$ cat src/rtl/scaler_pkg.sv
// scaler_pkg
// Shared constants and types for the horizontal scaler step controller.
// Step values are unsigned 4.12 fixed point; PIXEL_STEP represents 1.0.
package scaler_pkg;

    localparam int FRAC_W     = 12;
    localparam int PIXEL_STEP = 1 << FRAC_W;
    localparam int STEP_W     = 16;
    localparam int DIM_W      = 13;

    // Dividend is in_w * PIXEL_STEP, i.e. in_w shifted up by FRAC_W.
    localparam int DVD_W      = DIM_W + FRAC_W;
    localparam int CNT_W      = $clog2(STEP_W + 1);

    localparam logic [STEP_W-1:0] RESET_STEP = STEP_W'(PIXEL_STEP);
    localparam logic [STEP_W-1:0] CLAMP_STEP = '1;

    typedef enum logic [1:0] {
        IDLE = 2'd0,
        DIV  = 2'd1,
        PEND = 2'd2
    } state_t;

endpackage

$ cat src/rtl/scaler_step_div.sv
// scaler_step_div
// Sequential restoring divider producing one quotient bit per cycle, MSB
// first, with a fixed STEP_W-cycle latency from start to done.
// The caller guarantees dividend >> STEP_W is below the divisor, so the
// quotient always fits in STEP_W bits.
//
// Ports:
//   clk       clock
//   rst_n     synchronous active-low reset
//   start     load operands and begin a division (ignored while busy only
//             by the caller; a start always restarts)
//   dividend  DVD_W-bit numerator
//   divisor   DIM_W-bit denominator, non-zero
//   quotient  STEP_W-bit result, valid when done pulses and held afterwards
//   done      one-cycle pulse after the last quotient bit is formed
module scaler_step_div
    import scaler_pkg::*;
(
    input  logic              clk,
    input  logic              rst_n,
    input  logic              start,
    input  logic [DVD_W-1:0]  dividend,
    input  logic [DIM_W-1:0]  divisor,
    output logic [STEP_W-1:0] quotient,
    output logic              done
);

    logic [DIM_W:0]    rem_q;
    logic [STEP_W-1:0] shift_q;
    logic [DIM_W-1:0]  dsr_q;
    logic [CNT_W-1:0]  cnt_q;

    logic [DIM_W:0]    rem_sh;
    logic [DIM_W:0]    rem_sub;
    logic              fits;

    // The remainder stays below the divisor, so shifting in one dividend
    // bit never overflows DIM_W+1 bits.
    always_comb begin
        rem_sh  = (rem_q << 1) | (DIM_W + 1)'(shift_q[STEP_W-1]);
        fits    = rem_sh >= {1'b0, dsr_q};
        rem_sub = rem_sh - {1'b0, dsr_q};
    end

    always_ff @(posedge clk) begin
        if (!rst_n) begin
            rem_q    <= '0;
            shift_q  <= '0;
            dsr_q    <= '0;
            cnt_q    <= '0;
            quotient <= '0;
            done     <= 1'b0;
        end else begin
            done <= 1'b0;
            if (start) begin
                rem_q    <= (DIM_W + 1)'(dividend[DVD_W-1:STEP_W]);
                shift_q  <= dividend[STEP_W-1:0];
                dsr_q    <= divisor;
                cnt_q    <= CNT_W'(STEP_W);
                quotient <= '0;
            end else if (cnt_q != '0) begin
                rem_q    <= fits ? rem_sub : rem_sh;
                shift_q  <= shift_q << 1;
                quotient <= {quotient[STEP_W-2:0], fits};
                cnt_q    <= cnt_q - 1'b1;
                if (cnt_q == CNT_W'(1)) begin
                    done <= 1'b1;
                end
            end
        end
    end

endmodule

$ cat src/rtl/scaler_step_ctrl.sv
// scaler_step_ctrl
// Configuration controller for the horizontal cubic scaler. Accepts an
// input/output line width, computes floor(in_w*PIXEL_STEP/out_w) as a 4.12
// step, and commits it to the scaler only at a frame boundary so no frame
// is scaled with mixed steps.
//
// Ports:
//   clk           clock
//   rst_n         synchronous active-low reset
//   cfg_in_w      requested input line width (pixels)
//   cfg_out_w     requested output line width (pixels)
//   cfg_valid     config request, transfers when cfg_valid && cfg_ready
//   cfg_ready     controller can accept a config
//   de_i, vs_i    scaler input data enable / frame start (monitored)
//   scale_step_h  committed step to the scaler
//   pend_o        a computed step awaits a frame boundary
//   upd_o         one-cycle pulse on the cycle after a commit edge
//   err_o         last accepted config was clamped or rejected
//
// state | meaning
// IDLE  | nothing pending, ready for a config
// DIV   | divider running, config not accepted
// PEND  | step computed, waiting for de_i && vs_i; a new config replaces it
module scaler_step_ctrl
    import scaler_pkg::*;
(
    input  logic              clk,
    input  logic              rst_n,
    input  logic [DIM_W-1:0]  cfg_in_w,
    input  logic [DIM_W-1:0]  cfg_out_w,
    input  logic              cfg_valid,
    output logic              cfg_ready,
    input  logic              de_i,
    input  logic              vs_i,
    output logic [STEP_W-1:0] scale_step_h,
    output logic              pend_o,
    output logic              upd_o,
    output logic              err_o
);

    state_t            state_q;
    state_t            state_d;

    logic              xfer;
    logic              cfg_zero;
    logic              cfg_clamp;
    logic              div_start;
    logic              commit;
    logic [STEP_W-1:0] div_quot;
    logic              div_done;
    logic [STEP_W-1:0] pend_step_q;

    assign xfer      = cfg_valid && cfg_ready;
    assign cfg_zero  = (cfg_in_w == '0) || (cfg_out_w == '0);
    // in_w >= out_w*16 means the step would reach 16.0 and not fit in 4.12.
    assign cfg_clamp = (DIM_W + 4)'(cfg_in_w) >= {cfg_out_w, 4'b0000};
    assign div_start = xfer && !cfg_zero && !cfg_clamp;
    assign commit    = (state_q == PEND) && de_i && vs_i;

    scaler_step_div u_div (
        .clk      (clk),
        .rst_n    (rst_n),
        .start    (div_start),
        .dividend ({cfg_in_w, {FRAC_W{1'b0}}}),
        .divisor  (cfg_out_w),
        .quotient (div_quot),
        .done     (div_done)
    );

    always_ff @(posedge clk) begin
        if (!rst_n) begin
            state_q <= IDLE;
        end else begin
            state_q <= state_d;
        end
    end

    // A transfer in PEND is handled exactly like one in IDLE; any commit
    // on the same edge uses the old pending step in the datapath below.
    always_comb begin
        state_d = state_q;
        case (state_q)
            IDLE, PEND: begin
                if (xfer) begin
                    if (cfg_zero) begin
                        state_d = IDLE;
                    end else if (cfg_clamp) begin
                        state_d = PEND;
                    end else begin
                        state_d = DIV;
                    end
                end else if (commit) begin
                    state_d = IDLE;
                end
            end
            DIV: begin
                if (div_done) begin
                    state_d = PEND;
                end
            end
            default: state_d = IDLE;
        endcase
    end

    always_comb begin
        cfg_ready = 1'b1;
        pend_o    = 1'b0;
        case (state_q)
            DIV:     cfg_ready = 1'b0;
            PEND:    pend_o    = 1'b1;
            default: ;
        endcase
    end

    always_ff @(posedge clk) begin
        if (!rst_n) begin
            scale_step_h <= RESET_STEP;
            pend_step_q  <= RESET_STEP;
            upd_o        <= 1'b0;
            err_o        <= 1'b0;
        end else begin
            upd_o <= commit;
            if (commit) begin
                scale_step_h <= pend_step_q;
            end
            if (xfer) begin
                err_o <= cfg_zero || cfg_clamp;
            end
            if (xfer && !cfg_zero && cfg_clamp) begin
                pend_step_q <= CLAMP_STEP;
            end else if ((state_q == DIV) && div_done) begin
                pend_step_q <= div_quot;
            end
        end
    end

endmodule
$ cat config.mk
export PLATFORM = asap7
export DESIGN_NAME = scaler_step_ctrl
export DESIGN_NICKNAME = d
export VERILOG_FILES = /design/src/rtl/scaler_pkg.sv /design/src/rtl/scaler_step_div.sv /design/src/rtl/scaler_step_ctrl.sv
export SDC_FILE = /design/constraint.sdc
export NUM_CORES = 1
export LEC_CHECK = 0
export BUFFER_PORTS_ARGS = -buffer_cell BUFx2_ASAP7_75t_R
export CAP_MARGIN = 25
export CORE_ASPECT_RATIO = 1.75
export CORE_MARGIN = 1
export CORE_UTILIZATION = 50
export CORNER = BC
export CTS_CLUSTER_DIAMETER = 40
export DETAILED_ROUTE_END_ITERATION = 10
export MAX_ROUTING_LAYER = M5
export PLACE_DENSITY = 0.71
export SLEW_MARGIN = 30
export SYNTH_ARGS = -nofsm -noshare
export SYNTH_HDL_FRONTEND = slang
export SYNTH_SLANG_ARGS = --single-unit
$ cat constraint.sdc
# times in ps, capacitances in fF
create_clock -name clk -period 310 [get_ports clk]
set_input_delay 15.5 -clock clk [delete_from_list [all_inputs] [get_ports clk]]
set_output_delay 15.5 -clock clk [all_outputs]
set_load 1 [all_outputs]
$ cat asap7_excerpts/config.mk
# From asap7/config.mk (excerpt)
# A value set with ?= is a default, which the design's own settings replace.
export DONT_USE_CELLS          = *x1p*_ASAP7* *xp*_ASAP7*
export DONT_USE_CELLS          += SDF* ICG*
export MIN_ROUTING_LAYER       ?= M2
export MIN_CLK_ROUTING_LAYER   ?= M4
export MAX_ROUTING_LAYER       ?= M7
$ cat asap7_excerpts/tech.lef
# From asap7/lef/asap7_tech_1x_201209.lef (excerpt)
LAYER M2
  TYPE ROUTING ;
  DIRECTION HORIZONTAL ;
  WIDTH 0.018 ;
  PITCH 0.045 0.036 ;
END M2
LAYER M3
  TYPE ROUTING ;
  DIRECTION VERTICAL ;
  PITCH 0.036 ;
  WIDTH 0.018 ;
END M3
LAYER M4
  TYPE ROUTING ;
  DIRECTION HORIZONTAL ;
  PITCH 0.048 ;
  WIDTH 0.024 ;
END M4
LAYER M5
  TYPE ROUTING ;
  DIRECTION VERTICAL ;
  PITCH 0.048 ;
  WIDTH 0.024 ;
END M5
LAYER M6
  TYPE ROUTING ;
  DIRECTION HORIZONTAL ;
  PITCH 0.064 ;
  WIDTH 0.032 ;
END M6
LAYER M7
  TYPE ROUTING ;
  DIRECTION VERTICAL ;
  PITCH 0.064 ;
  WIDTH 0.032 ;
  TYPE ROUTING ;
  DIRECTION VERTICAL ;
END M7
# From asap7/lef/asap7sc7p5t_28_R_1x_220121a.lef (excerpt)
SITE asap7sc7p5t
  CLASS CORE ;
  SIZE 0.054 BY 0.270 ;
END asap7sc7p5t
$ cat asap7_excerpts/setRC.tcl
# From asap7/setRC.tcl (excerpt)
# Resistance in kohm and capacitance in fF, per um of wire. Final timing uses extracted values instead.
set_layer_rc -layer M2 -resistance 4.62311E-02 -capacitance 1.84542E-01
set_layer_rc -layer M3 -resistance 3.63251E-02 -capacitance 1.53955E-01
set_layer_rc -layer M4 -resistance 2.03083E-02 -capacitance 1.89434E-01
set_layer_rc -layer M5 -resistance 1.93005E-02 -capacitance 1.71593E-01
set_layer_rc -layer M6 -resistance 1.18619E-02 -capacitance 1.76146E-01
set_layer_rc -layer M7 -resistance 1.25311E-02 -capacitance 1.47030E-01
set_wire_rc -signal -resistance 3.23151E-02 -capacitance 1.73323E-01
set_wire_rc -clock -resistance 5.13971E-02 -capacitance 1.44549E-01
$ cat asap7_excerpts/cells.lib
/* Parts of the Liberty data used for synthesis and timing (excerpt, values as in the source). It
   holds, for a selection of cell families, the type with the most total area after synthesis of run
   1. It also covers part of the worst setup path after synthesis of run 1. Some of that path's arcs
   have their delay table, with only the index points near the path's slews and loads. Where several
   tables fit an arc's edges, the slowest sets its delay; tables that set no delay on this path are
   left out. The other tables are samples, cut to their first index points. Units and nominal
   conditions, the same in each file, are given once. Other cells, attributes and tables are
   omitted. */
/* asap7/lib/NLDM/asap7sc7p5t_AO_RVT_FF_nldm_211120.lib.gz */
library (asap7sc7p5t_AO_RVT_FF_nldm_211120) {
  delay_model : table_lookup;
  capacitive_load_unit (1,ff);
  leakage_power_unit : "1pW";
  time_unit : "1ps";
  voltage_unit : "1V";
  nom_temperature : 0;
  nom_voltage : 0.77;
  operating_conditions (PVT_0P77V_0C) {
    process : 1;
    temperature : 0;
    voltage : 0.77;
  }
  lu_table_template (delay_template_7x7_x1) {
    variable_1 : input_net_transition;
    variable_2 : total_output_net_capacitance;
  }
  cell (AO221x1_ASAP7_75t_R) {
    area : 0.1458;
    pin (Y) {
      direction : output;
      function : "(A1 * A2) + (B1 * B2) + (C)";
      timing () {
        related_pin : "B2";
        timing_sense : positive_unate;
        timing_type : combinational;
        when : "(A1 * !A2 * B1 * !C)";
        cell_rise (delay_template_7x7_x1) {
          index_1 ("5, 10");
          index_2 ("1.44, 2.88");
          values ( \
            "19.3836, 23.843", \
            "20.2573, 24.7158" \
          );
        }
      }
    }
    pin (A1) {
      direction : input;
      capacitance : 0.524398;
    }
    pin (A2) {
      direction : input;
      capacitance : 0.490212;
    }
    pin (B1) {
      direction : input;
      capacitance : 0.570435;
    }
    pin (B2) {
      direction : input;
      capacitance : 0.537586;
    }
    pin (C) {
      direction : input;
      capacitance : 0.534412;
    }
  }
}
/* asap7/lib/NLDM/asap7sc7p5t_OA_RVT_FF_nldm_211120.lib.gz */
library (asap7sc7p5t_OA_RVT_FF_nldm_211120) {
  lu_table_template (delay_template_7x7_x1) {
    variable_1 : input_net_transition;
    variable_2 : total_output_net_capacitance;
  }
  cell (OA211x2_ASAP7_75t_R) {
    area : 0.11664;
    leakage_power () {
      value : 109.87;
    }
    pin (Y) {
      direction : output;
      function : "(A1 * B * C) + (A2 * B * C)";
    }
    pin (A1) {
      direction : input;
      capacitance : 0.541166;
    }
    pin (A2) {
      direction : input;
      capacitance : 0.570419;
    }
    pin (B) {
      direction : input;
      capacitance : 0.437017;
    }
    pin (C) {
      direction : input;
      capacitance : 0.447261;
    }
  }
  cell (OA21x2_ASAP7_75t_R) {
    area : 0.10206;
    pin (Y) {
      direction : output;
      function : "(A1 * B) + (A2 * B)";
      timing () {
        related_pin : "A2";
        timing_sense : positive_unate;
        timing_type : combinational;
        cell_rise (delay_template_7x7_x1) {
          index_1 ("5, 10, 20, 40");
          index_2 ("1.44, 2.88, 5.76");
          values ( \
            "15.2143, 17.7537, 22.1247", \
            "16.5926, 19.1316, 23.4977", \
            "19.3188, 21.8512, 26.2193", \
            "23.0486, 25.6471, 30.0836" \
          );
        }
      }
    }
    pin (A1) {
      direction : input;
      capacitance : 0.618357;
    }
    pin (A2) {
      direction : input;
      capacitance : 0.64849;
    }
    pin (B) {
      direction : input;
      capacitance : 0.636321;
    }
  }
}
/* asap7/lib/NLDM/asap7sc7p5t_SIMPLE_RVT_FF_nldm_211120.lib.gz */
library (asap7sc7p5t_SIMPLE_RVT_FF_nldm_250407) {
  lu_table_template (delay_template_7x7) {
    variable_1 : input_net_transition;
    variable_2 : total_output_net_capacitance;
  }
  cell (AND2x2_ASAP7_75t_R) {
    area : 0.08748;
    cell_leakage_power : 91.3895;
    leakage_power () {
      value : 91.3895;
    }
    pin (Y) {
      direction : output;
      function : "(A * B)";
    }
    pin (A) {
      direction : input;
      capacitance : 0.565527;
    }
    pin (B) {
      direction : input;
      capacitance : 0.577011;
    }
  }
  cell (FAx1_ASAP7_75t_R) {
    area : 0.20412;
    pin (CON) {
      direction : output;
      function : "(!A * !B) + (!A * !CI) + (!B * !CI)";
      timing () {
        related_pin : "CI";
        timing_sense : negative_unate;
        timing_type : combinational;
        when : "(!A * B)";
        cell_rise (delay_template_7x7) {
          index_1 ("5, 10");
          index_2 ("1.44, 2.88, 5.76");
          values ( \
            "17.357, 24.9282, 39.8634", \
            "18.8075, 26.4331, 41.4159" \
          );
        }
      }
    }
    pin (SN) {
      direction : output;
      function : "(A * B * !CI) + (A * !B * CI) + (!A * B * CI) + (!A * !B * !CI)";
    }
    pin (A) {
      direction : input;
      capacitance : 2.04328;
    }
    pin (B) {
      direction : input;
      capacitance : 2.24198;
    }
    pin (CI) {
      direction : input;
      capacitance : 1.65129;
    }
  }
  cell (XNOR2x2_ASAP7_75t_R) {
    area : 0.16038;
    cell_leakage_power : 154.365;
    leakage_power () {
      value : 154.365;
    }
    pin (Y) {
      direction : output;
      function : "(A * B) + (!A * !B)";
    }
    pin (A) {
      direction : input;
      capacitance : 1.08224;
    }
    pin (B) {
      direction : input;
      capacitance : 1.01434;
    }
  }
}
/* asap7/lib/NLDM/asap7sc7p5t_SEQ_RVT_FF_nldm_220123.lib */
library (asap7sc7p5t_SEQ_RVT_FF_nldm_220123) {
  lu_table_template (delay_template_7x7) {
    variable_1 : input_net_transition;
    variable_2 : total_output_net_capacitance;
  }
  power_lut_template (passive_power_template_7x1) {
    variable_1 : input_transition_time;
  }
  cell (DFFHQNx1_ASAP7_75t_R) {
    area : 0.2916;
    leakage_power () {
      value : 150.698;
    }
    pin (QN) {
      direction : output;
      function : "IQN";
      timing () {
        related_pin : "CLK";
        timing_sense : non_unate;
        timing_type : rising_edge;
        cell_fall (delay_template_7x7) {
          index_1 ("5, 10");
          index_2 ("2.88, 5.76");
          values ( \
            "41.5655, 50.4255", \
            "43.095, 51.954" \
          );
        }
      }
    }
    pin (CLK) {
      direction : input;
      capacitance : 0.52201;
      internal_power () {
        when : "(!D * !QN)";
        fall_power (passive_power_template_7x1) {
          index_1 ("5, 10, 20");
          values ( \
            "0.729938, 0.724046, 0.718802" \
          );
        }
      }
    }
    pin (D) {
      direction : input;
      capacitance : 0.62135;
    }
    ff (IQN,IQNN) {
      clocked_on : "CLK";
      next_state : "!D";
    }
  }
}
The excerpt's cells in the synthesized netlist of run 1
Instances and area: DFFHQNx1 (number 88, total area 25.661 um^2); OA211x2 (number 50, total area 5.832 um^2); XNOR2x2 (number 21, total area 3.368 um^2); AND2x2 (number 37, total area 3.237 um^2); OA21x2 (number 30, total area 3.062 um^2); AO221x1 (number 5, total area 0.729 um^2); FAx1 (number 1, total area 0.204 um^2); types not in the excerpt (33) (number 303, total area 27.352 um^2); total (number 535, total area 69.445 um^2).

Cell delays on the worst setup path before layout of run 1
Ideal clock, no wire load.

Kind: register to register. Clock arrival at the launching flip-flop: 0.0 ps.

Arcs: DFFHQNx1 (timing arc CLK to QN, edge in and out rise to fall, slew at the input 0.0 ps, load capacitance 4.07 fF, arc delay 43.7 ps); AND2x2 (timing arc A to Y, edge in and out fall to fall, slew at the input 30.3 ps, load capacitance 1.65 fF, arc delay 22.9 ps); FAx1 (timing arc CI to CON, edge in and out fall to rise, slew at the input 8.4 ps, load capacitance 2.09 fF, arc delay 21.8 ps); MAJx2 (timing arc C to Y, edge in and out rise to rise, slew at the input 41.7 ps, load capacitance 1.61 fF, arc delay 23.6 ps); AO221x1 (timing arc B2 to Y, edge in and out rise to rise, slew at the input 9.9 ps, load capacitance 2.35 fF, arc delay 23.0 ps); AND4x1 (timing arc B to Y, edge in and out rise to rise, slew at the input 19.1 ps, load capacitance 1.75 fF, arc delay 27.0 ps); OA21x2 (timing arc A2 to Y, edge in and out rise to rise, slew at the input 16.6 ps, load capacitance 4.08 fF, arc delay 22.7 ps); OR2x2 (timing arc B to Y, edge in and out rise to rise, slew at the input 16.4 ps, load capacitance 1.33 fF, arc delay 16.6 ps); BUFx6f (timing arc A to Y, edge in and out rise to rise, slew at the input 8.2 ps, load capacitance 5.22 fF, arc delay 13.6 ps); AND2x2 (timing arc A to Y, edge in and out rise to rise, slew at the input 8.6 ps, load capacitance 1.68 fF, arc delay 15.8 ps); XNOR2x1 (timing arc B to Y, edge in and out rise to rise, slew at the input 9.1 ps, load capacitance 0.57 fF, arc delay 14.8 ps); OA211x2 (timing arc A2 to Y, edge in and out rise to rise, slew at the input 16.4 ps, load capacitance 0.65 fF, arc delay 20.4 ps); OA21x2 (timing arc A2 to Y, edge in and out rise to rise, slew at the input 8.0 ps, load capacitance 0.62 fF, arc delay 14.6 ps).

Arrival time: 280.4 ps. Required time: 294.9 ps. Slack: 14.5 ps.

==> results.ini, run 1 <==
[run_status]
status = completed

[min_path]
hold_depth = 3
holdCritStartpoint = cfg_out_w[7]
worst_hold_path_type = in -> reg
min_to = u_div.dsr_q[7]

[place]
gp_congestion = 0.584
dpl.hpwl_mm = 1.03
placed_cells = 678
port_buffers = 50

[global_route]
grt_pass1_vias = 4914
grt_max_degree = 38
grt_pass1_wl_mm = 2.23
grt_use_total = 0.117
grt_remaining_overflow = 0

[clock_network]
numCtsBuffers = 9
clock_latency_ps = 50
path_clk_slew_ps = 23
clock_sinks = 88
cts_buffer_depth = 2
cts_tree = built
htreeDepth = 3
cts.root.buffer_cell = BUFx4
cts_resized = 0

[synth]
async_reset_ff_frac = 0
yosys_warnings = 1
synth.avg_cell_area_sq_um = 0.130
synthCells = 535
ys.flop_type = DFFHQNx1
synthesis.nets = 567
ys_seq_elements = 88
ys_types = 40
ys_seq_area_frac = 0.370
synth_area_leader_cell = DFFHQNx1
syn-cell-area_sq_um = 69.4
synth_top_area_frac = 0.370
ys_top_cells_by_area = DFFHQNx1 37%, OA211x2 8.4%, XNOR2x2 4.8%, AND2x2 4.7%, OA21x2 4.4%

[setup_path]
path_class = reg -> reg
path_max_fanout = 8
worst_r2r_endpoint = u_div.rem_q[7]
rr_worst_depth = 12
critPathCaptureType = flip-flop
reg2reg_from = u_div.dsr_q[0]
cp.required_ps = 352
rrSetupSlack_ps = 10
startpoint_type = flip-flop
cp.arrival_ps = 342

[power_and_ir_drop]
total_power_mw = 1.50
powerDensity_nw_per_um2 = 18600
p_leak_nw = 52.8
ir_drop_mv = 4.93

[detailed_routing]
ant_nets = 0
wl_per_cell_um = 1.87
viasPerCell = 6.71
dr_total_vias = 4945
wl_m2_um = 451
drt-total-wl_mm = 1.38
drtIter0Drc = 120
dr.pass1.iters = 4
drc = 0
routed-wl-m3_um = 806
m4_length_um = 81

[cells_and_area]
finalNonFillerCells = 737
utilization = 0.593
drive_gt1_frac = 0.454
antenna_cells = 0
nNetsFinal = 650
fill_cells = 714
areaGrowthSynthToFinish_pct = 16.3

[sta]
min_period_ps = 300
slew_viol_final = 0
worst_slew_pin_slew_ps = 125
finClkSkew_ps = 3.91
tns_ps = 0
finalSetupViolCount = 0
rsz0062_at_grt = false
fin_crit_sh = 0.967
slew_headroom = 0.609
max_clock_freq_mhz = 3340
holdWs_ps = 2.12
hold_viol = 0

[run]
drv_cap = 0

[die]
rows = 57
start_util = 0.510
die_y_um = 17.6
core_area_sq_um = 136
ios = 51
fp.dieW_um = 10.9
fp.dieArea_sq_um = 192

==> state kept, by name, summed over array words and instances, names as in the netlist <==
register	count
scale_step_h	16
u_div.rem_q	13
state_q	2
pend_step_q	16
u_div.shift_q	4
err_o	1
u_div.done	1
upd_o	1
u_div.dsr_q	13
u_div.cnt_q	5
u_div.quotient	16
==> layout by cell type, fill, tap and decap left out, types with 15 or more instances in the layout <==
master | synthesis | layout
XNOR2x2 | 21 | 21
OA211x2 | 50 | 50
OA21x2 | 30 | 30
NAND2x1 | 34 | 34
AO21x1 | 28 | 28
OAI22x1 | 15 | 15
BUFx2 | 24 | 92
INVx1 | 61 | 61
AND2x2 | 37 | 37
AND3x1 | 21 | 21
DFFHQNx1 | 88 | 88
OR3x1 | 17 | 17
AOI21x1 | 19 | 19
==> cells in the mapped netlist, drive strengths merged, types with 9 or more instances <==
cell type / count
BUF: 29
OA21: 30
AO21: 29
INV: 66
AND3: 22
OR3: 18
NAND2: 38
AND2: 38
OR4: 9
AND4: 9
OAI22: 15
AOI21: 19
XNOR2: 26
OA211: 50
DFFHQN: 88
==> cell type report <==
class,count,area [sq um],share of cell area
flip-flops and latches,88,25.7,0.318
inverters,66,2.96,0.0366
clock buffers,12,2.23,0.0276
multi-input cells,352,38.4,0.476
well taps,114,3.32,0.0412
repair buffers,101,7.55,0.0935
clock inverters,4,0.612,0.00758
==> worst max-delay path by stage <==
stage | start | to | slack (ps) | cells past startpoint
3_5_place_dp | u_div.dsr_q[0] | u_div.rem_q[7] | 8 | 12
3_3_place_gp | u_div.dsr_q[0] | u_div.rem_q[7] | 12 | 12
2_1_floorplan | u_div.shift_q[15] | u_div.rem_q[7] | 15 | 12
5_1_grt | u_div.dsr_q[0] | u_div.rem_q[7] | 2 | 12
6_report | u_div.dsr_q[0] | u_div.rem_q[7] | 10 | 12
4_1_cts | u_div.dsr_q[0] | u_div.rem_q[7] | 10 | 12
==> stage by stage <==
stage | setup WS, ps | area, sq um
2_1_floorplan | 14.5 | 69.4
3_3_place_gp | 11.8 | 74.8
3_5_place_dp | 7.74 | 74.8
4_1_cts | 9.72 | 80.5
5_1_grt | 2.04 | 80.8
6_report | 10.3 | 80.8
==> logic make-up after synthesis <==
family / share of synthesized area
xor gates and xnor gates: 0.0611
buffers and inverters: 0.0771
and+or+nand+nor: 0.199
adders and majority gates: 0.0181
DFF: 0.370
AOI/OAI and AO/OA: 0.275
==> timing repair <==
item | 4_1_cts | 5_1_grt
endpoints found under the hold margin | 26 | 2
setup buffers | 0 | 1
hold buffers | 40 | 2
setup endpoints to repair | 0 | 2
==> where the power goes <==
group	switching [mW]	total, mW	internal (mW)
Combinational	0.281	0.592	0.311
Sequential	0.0469	0.529	0.482
Clock	0.171	0.380	0.208
Total	0.499	1.50	1.00
==> critical path, cell delays in order (launching register included) <==
cell and delay (ps):
DFFHQNx1 47, INVx2 9, AND2x2 16, FAx1 23, MAJx2 24, AO221x1 24
AND4x1 28, OA21x2 23, OR2x2 25, AND2x2 19, XNOR2x1 15, OA211x2 21
OA21x2 15
==> metal layers <==
metal	track usage	part of all wire
M2	0.162	0.33
M3	0.223	0.59
M4	0.0191	0.059
M5	0.0249	0.027
M6	-	0
M7	-	0
Power figures use the tool's default switching activity.
==> run 2: changes to the inputs <==
--- a/config.mk
+++ b/config.mk
@@ -14,7 +14,7 @@
 export CTS_CLUSTER_DIAMETER = 40
 export DETAILED_ROUTE_END_ITERATION = 10
 export MAX_ROUTING_LAYER = M5
-export PLACE_DENSITY = 0.71
+export PLACE_DENSITY = 0.8
 export SLEW_MARGIN = 30
 export SYNTH_ARGS = -nofsm -noshare
 export SYNTH_HDL_FRONTEND = slang
==> results.ini, run 2 (same netlist as run 1, synthesis figures left out) <==
[detailed_routing]
drt-total-wl_mm = 1.34  ; was 1.38 mm
ant_nets = 0  ; unchanged
dr.pass1.iters = 4  ; unchanged
dr_total_vias = 5017  ; was 4945
wl_per_cell_um = 1.82  ; was 1.87 um
drtIter0Drc = 117  ; was 120
drc = 0  ; unchanged
viasPerCell = 6.80  ; was 6.71

[clock_network]
numCtsBuffers = 9  ; unchanged
path_clk_slew_ps = 23  ; about the same
cts_tree = built  ; unchanged
clock_sinks = 88  ; unchanged
cts.root.buffer_cell = BUFx4  ; unchanged
clock_latency_ps = 51  ; was 50 ps
cts_resized = 0  ; unchanged
cts_buffer_depth = 2  ; unchanged
htreeDepth = 3  ; unchanged

[sta]
max_clock_freq_mhz = 3340  ; about the same
finClkSkew_ps = 3.78  ; was 3.91 ps
slew_headroom = 0.611  ; was 0.609
slew_viol_final = 0  ; unchanged
finalSetupViolCount = 0  ; unchanged
tns_ps = 0  ; unchanged
hold_viol = 0  ; unchanged
worst_slew_pin_slew_ps = 125  ; about the same
rsz0062_at_grt = false  ; unchanged
holdWs_ps = 0.904  ; was 2.12 ps
fin_crit_sh = 0.967  ; about the same
min_period_ps = 300  ; about the same

[cells_and_area]
antenna_cells = 0  ; unchanged
drive_gt1_frac = 0.455  ; was 0.454
nNetsFinal = 651  ; was 650
layout_commonest_cell = BUFx2  ; unchanged
areaGrowthSynthToFinish_pct = 15.2  ; was 16.3%
utilization = 0.587  ; was 0.593
top_regs = pend_step_q x16, scale_step_h x16, u_div.quotient x16  ; unchanged
mostFrequentLayoutCells = 92 x BUFx2, 88 x DFFHQNx1, 61 x INVx1  ; unchanged
final_design_area_no_fill_sq_um = 80.0  ; was 80.8 sq um

[run]
drv_cap = 0  ; unchanged

[die]
fp.dieArea_sq_um = 192  ; unchanged
die_y_um = 17.6  ; unchanged
start_util = 0.510  ; unchanged
rows = 57  ; unchanged
ios = 51  ; unchanged
fp.dieW_um = 10.9  ; unchanged
core_area_sq_um = 136  ; unchanged

[setup_path]
path_class = reg -> reg  ; unchanged
reg2reg_from = u_div.dsr_q[0]  ; unchanged
crit_chain = INVx2 -> AND2x2 -> FAx1 -> MAJx2 -> AO221x1 -> AND4x1 -> OA21x2 -> OR2x2 -> AND2x2 -> XNOR2x1 -> OA211x2 -> OA21x2  ; unchanged
crit_path_start = u_div.dsr_q[0]  ; unchanged
cp.arrival_ps = 342  ; about the same
rrSetupSlack_ps = 10  ; about the same
crit_path_top_delay_cell = DFFHQNx1  ; unchanged
slowest_delay_ps = 48  ; was 47 ps
startpoint_type = flip-flop  ; unchanged
worst_r2r_endpoint = u_div.rem_q[7]  ; unchanged
cp.required_ps = 352  ; about the same
path_max_fanout = 8  ; unchanged
critPathCaptureType = flip-flop  ; unchanged
rr_worst_depth = 12  ; unchanged

[place]
port_buffers = 50  ; unchanged
dpl.hpwl_mm = 1.01  ; was 1.03 mm
dpl-instance-area_sq_um = 74.8  ; about the same
gp_congestion = 0.572  ; was 0.584

[power_and_ir_drop]
powerDensity_nw_per_um2 = 17500  ; was 18600 nW/um^2
ir_drop_mv = 4.31  ; was 4.93 mV
total_power_mw = 1.40  ; was 1.50 mW
p_leak_nw = 51.9  ; was 52.8 nW

[min_path]
holdCritStartpoint = cfg_out_w[7]  ; unchanged
worst_hold_path_type = in -> reg  ; unchanged
hold_depth = 3  ; unchanged
min_to = u_div.dsr_q[7]  ; unchanged

[global_route]
grt_use_total = 0.114  ; was 0.117
grt_pass1_vias = 5052  ; was 4914
grt_remaining_overflow = 0  ; unchanged
grt_pass1_wl_mm = 2.20  ; was 2.23 mm
grt_max_degree = 41  ; was 38

[run_status]
status = completed  ; unchanged

[run 2: cell types whose count changed in the layout (fill, tap and decap cells not counted), sizes merged]
cell  before  now
BUF      113  111
INV       69   72
[run 2: stage by stage]
step	worst slack [ps]	instances
3_3_place_gp	12.9	679
4_1_cts	9.61	736
2_1_floorplan	14.5	535
5_1_grt	1.46	738
6_report	10.3	738
3_5_place_dp	8.35	679
[run 2: how the worst max path moves through the flow]
stage                     slack [ps]        endpoint  cells after the start
after CTS                         10  u_div.rem_q[7]                     12
after global placement            13  u_div.rem_q[7]                     12
after detailed placement           8  u_div.rem_q[7]                     12
after floorplan                   15  u_div.rem_q[7]                     12
final                             10  u_div.rem_q[7]                     12
after global routing               1  u_div.rem_q[7]                     12
[run 2: area by class of cell]
cell class                 count  area [sq um]
inverter                      66          2.96
timing repair buffer         102          7.58
tap                          114          3.32
multi-input combinational    352          38.4
clock buffer                   9         0.919
clock inverter                 7          1.09
sequential                    88          25.7
fill                         661          56.3
[run 2: repair_timing]
item | CTS | global route
endpoints found under the setup margin | 0 | 1
hold endpoints to repair | 26 | 1
hold buffers | 41 | 1
setup buffers | 0 | 1
[run 2: metal layers]
layer,global-route usage,vias to the layer above,wire length [um]
M1,-,2031,-
M2,0.157,2672,422
M3,0.210,258,764
M4,0.0168,56,91
M5,0.0348,0,64
M6,-,0,0
M7,-,-,0
[run 2: where the power goes]
| part | leakage [nW] | internal (mW) | switching, mW |
|---|---|---|---|
| Combinational | 36.2 | 0.311 | 0.277 |
| Sequential | 14.3 | 0.482 | 0.0469 |
| Clock | 1.44 | 0.0945 | 0.186 |
[run 2: worst max-delay path, delay by kind of cell (launching register included)]
family / cells / cell delay [ps]
simple gates: 4 / 87
compound gates: 4 / 84
flops: 1 / 48
fa+ha+maj: 2 / 47
xor+xnor: 1 / 15
buf+inv: 1 / 9
==> run 3: changes to the inputs <==
--- a/config.mk
+++ b/config.mk
@@ -6,7 +6,6 @@
 export NUM_CORES = 1
 export LEC_CHECK = 0
 export BUFFER_PORTS_ARGS = -buffer_cell BUFx2_ASAP7_75t_R
-export CAP_MARGIN = 25
 export CORE_ASPECT_RATIO = 1.75
 export CORE_MARGIN = 1
 export CORE_UTILIZATION = 50
@@ -15,7 +14,6 @@
 export DETAILED_ROUTE_END_ITERATION = 10
 export MAX_ROUTING_LAYER = M5
 export PLACE_DENSITY = 0.8
-export SLEW_MARGIN = 30
 export SYNTH_ARGS = -nofsm -noshare
 export SYNTH_HDL_FRONTEND = slang
 export SYNTH_SLANG_ARGS = --single-unit
==> constraint.sdc (replaced) <==
# times in ps, capacitances in fF
create_clock -name clk -period 310 [get_ports clk]
set_input_delay 62 -clock clk [delete_from_list [all_inputs] [get_ports clk]]
set_output_delay 62 -clock clk [all_outputs]
set_load 1 [all_outputs]
==> results.ini, run 3 (same netlist as run 1, synthesis figures left out) <==
[run_status]
status = completed  ; unchanged

[cells_and_area]
top_regs = pend_step_q x16, scale_step_h x16, u_div.quotient x16  ; unchanged
final_design_area_no_fill_sq_um = 77.4  ; was 80.0 sq um
utilization = 0.568  ; was 0.587
layout_commonest_cell = DFFHQNx1  ; was BUFx2
mostFrequentLayoutCells = 88 x DFFHQNx1, 61 x INVx1, 50 x OA211x2, 50 x BUFx2, 37 x AND2x2  ; was 92 x BUFx2, 88 x DFFHQNx1, 61 x INVx1
antenna_cells = 0  ; unchanged
drive_gt1_frac = 0.417  ; was 0.455
finalNonFillerCells = 697  ; was 738
nNetsFinal = 610  ; was 651
areaGrowthSynthToFinish_pct = 11.5  ; was 15.2%

[setup_path]
startpoint_type = flip-flop  ; unchanged
cp.required_ps = 352  ; about the same
critPathCaptureType = flip-flop  ; unchanged
path_max_fanout = 8  ; unchanged
cp.arrival_ps = 344  ; was 342 ps
path_class = reg -> reg  ; unchanged

[place]
dpl-instance-area_sq_um = 75.0  ; was 74.8 sq um
gp_congestion = 0.577  ; was 0.572
placed_cells = 680  ; was 679
dpl.hpwl_mm = 1.05  ; was 1.01 mm
port_buffers = 50  ; unchanged

[global_route]
grtUsagem4 = 0.0143  ; was 0.0168
grt.busiest_layer = M3  ; unchanged
grt_remaining_overflow = 0  ; unchanged
grt_max_degree = 36  ; was 41
grt_use_m3 = 0.223  ; was 0.210
grt_pass1_vias = 4699  ; was 5052
grt_pass1_wl_mm = 2.17  ; was 2.20 mm
grt_use_m2 = 0.154  ; was 0.157
grt_use_total = 0.114  ; about the same

[sta]
tns_ps = 0  ; unchanged
hold_viol = 0  ; unchanged
slew_viol_final = 0  ; unchanged
max_clock_freq_mhz = 3320  ; was 3340 MHz
worst_slew_pin_slew_ps = 123  ; was 125 ps
rsz0062_at_grt = false  ; unchanged
fin_crit_sh = 0.972  ; was 0.967
slew_headroom = 0.616  ; was 0.611
finClkSkew_ps = 3.97  ; was 3.78 ps
finalSetupViolCount = 0  ; unchanged
min_period_ps = 301  ; was 300 ps

[clock_network]
htreeDepth = 3  ; unchanged
clock_latency_ps = 50  ; was 51 ps
cts_buffer_depth = 2  ; unchanged
cts.root.buffer_cell = BUFx4  ; unchanged
clock_sinks = 88  ; unchanged
cts_resized = 0  ; unchanged
cts_tree = built  ; unchanged
path_clk_slew_ps = 23  ; about the same
numCtsBuffers = 9  ; unchanged

[detailed_routing]
drtIter0Drc = 121  ; was 117
ant_nets = 0  ; unchanged
viasPerCell = 6.95  ; was 6.80
drt-total-wl_mm = 1.34  ; about the same
wl_per_cell_um = 1.92  ; was 1.82 um
dr_total_vias = 4841  ; was 5017
dr.pass1.iters = 4  ; unchanged
drc = 0  ; unchanged

[power_and_ir_drop]
ir_drop_mv = 4.33  ; was 4.31 mV
powerDensity_nw_per_um2 = 17800  ; was 17500 nW/um^2
p_leak_nw = 50.2  ; was 51.9 nW
total_power_mw = 1.38  ; was 1.40 mW

[die]
die_y_um = 17.6  ; unchanged
rows = 57  ; unchanged
ios = 51  ; unchanged
fp.dieArea_sq_um = 192  ; unchanged
start_util = 0.510  ; unchanged
core_area_sq_um = 136  ; unchanged
fp.dieW_um = 10.9  ; unchanged

[run]
drv_cap = 0  ; unchanged

[min_path]
worst_hold_path_type = in -> reg  ; unchanged

[run 3: cell count changes in the layout (fill, tap and decap cells not counted), moves of 2 or more]
cell,delta
BUFx2,-42
BUFx6f,+2
INVx5,+2
INVx6,-3
INVx8,-2
[run 3: repair_timing]
action	CTS	global route
setup buffers	0	1
setup endpoints to repair	0	5
hold buffers	0	0
[run 3: per-stage QoR]
step                setup WS (ps)  hold WS (ps)
finish                       8.57          30.9
global route                 1.21          28.7
CTS                          1.32          30.8
detailed placement          0.816          35.4
floorplan                    14.5          34.5
global placement             1.39          35.8
[run 3: cell type report]
type / count / area, sq um
Multi-Input combinational cell: 352 / 38.4
Inverter: 66 / 2.96
Tap cell: 114 / 3.32
Fill cell: 720 / 58.9
Clock inverter: 7 / 1.40
Clock buffer: 9 / 0.919
Sequential cell: 88 / 25.7
Timing Repair Buffer: 61 / 4.72
[run 3: report_power, final]
part	switching (mW)	leakage, nW	internal [mW]
Combinational	0.278	34.6	0.303
Sequential	0.0457	14.3	0.482
Clock	0.177	1.30	0.0910
Total	0.501	50.2	0.876
[run 3: critical path, cell delays in order (launching register included)]
cell	delay, ps
DFFHQNx1	44
INVx2	8
AND2x2	16
FAx1	22
MAJx2	24
AO221x1	26
AND4x1	28
OA21x2	24
OR2x2	26
AND2x2	19
XNOR2x1	15
OA211x2	21
OA21x2	16
[run 3: path summary, 6_finish.rpt]
kind | from | endpoint | slack, ps | depth (start not counted)
setup / recovery | u_div.dsr_q[0] | u_div.rem_q[7] | 9 | 12
setup reg to reg | u_div.dsr_q[0] | u_div.rem_q[7] | 9 | 12
hold reg to reg | u_div.quotient[14] | u_div.quotient[15] | 35 | 1
hold / removal | cfg_out_w[9] | u_div.dsr_q[9] | 31 | 2
[run 3: per-layer routing]
layer | vias to the layer above | wire [um]
M1 | 1948 | -
M2 | 2656 | 437
M3 | 204 | 796
M4 | 33 | 69
M5 | 0 | 37
M6 | 0 | 0
M7 | - | 0
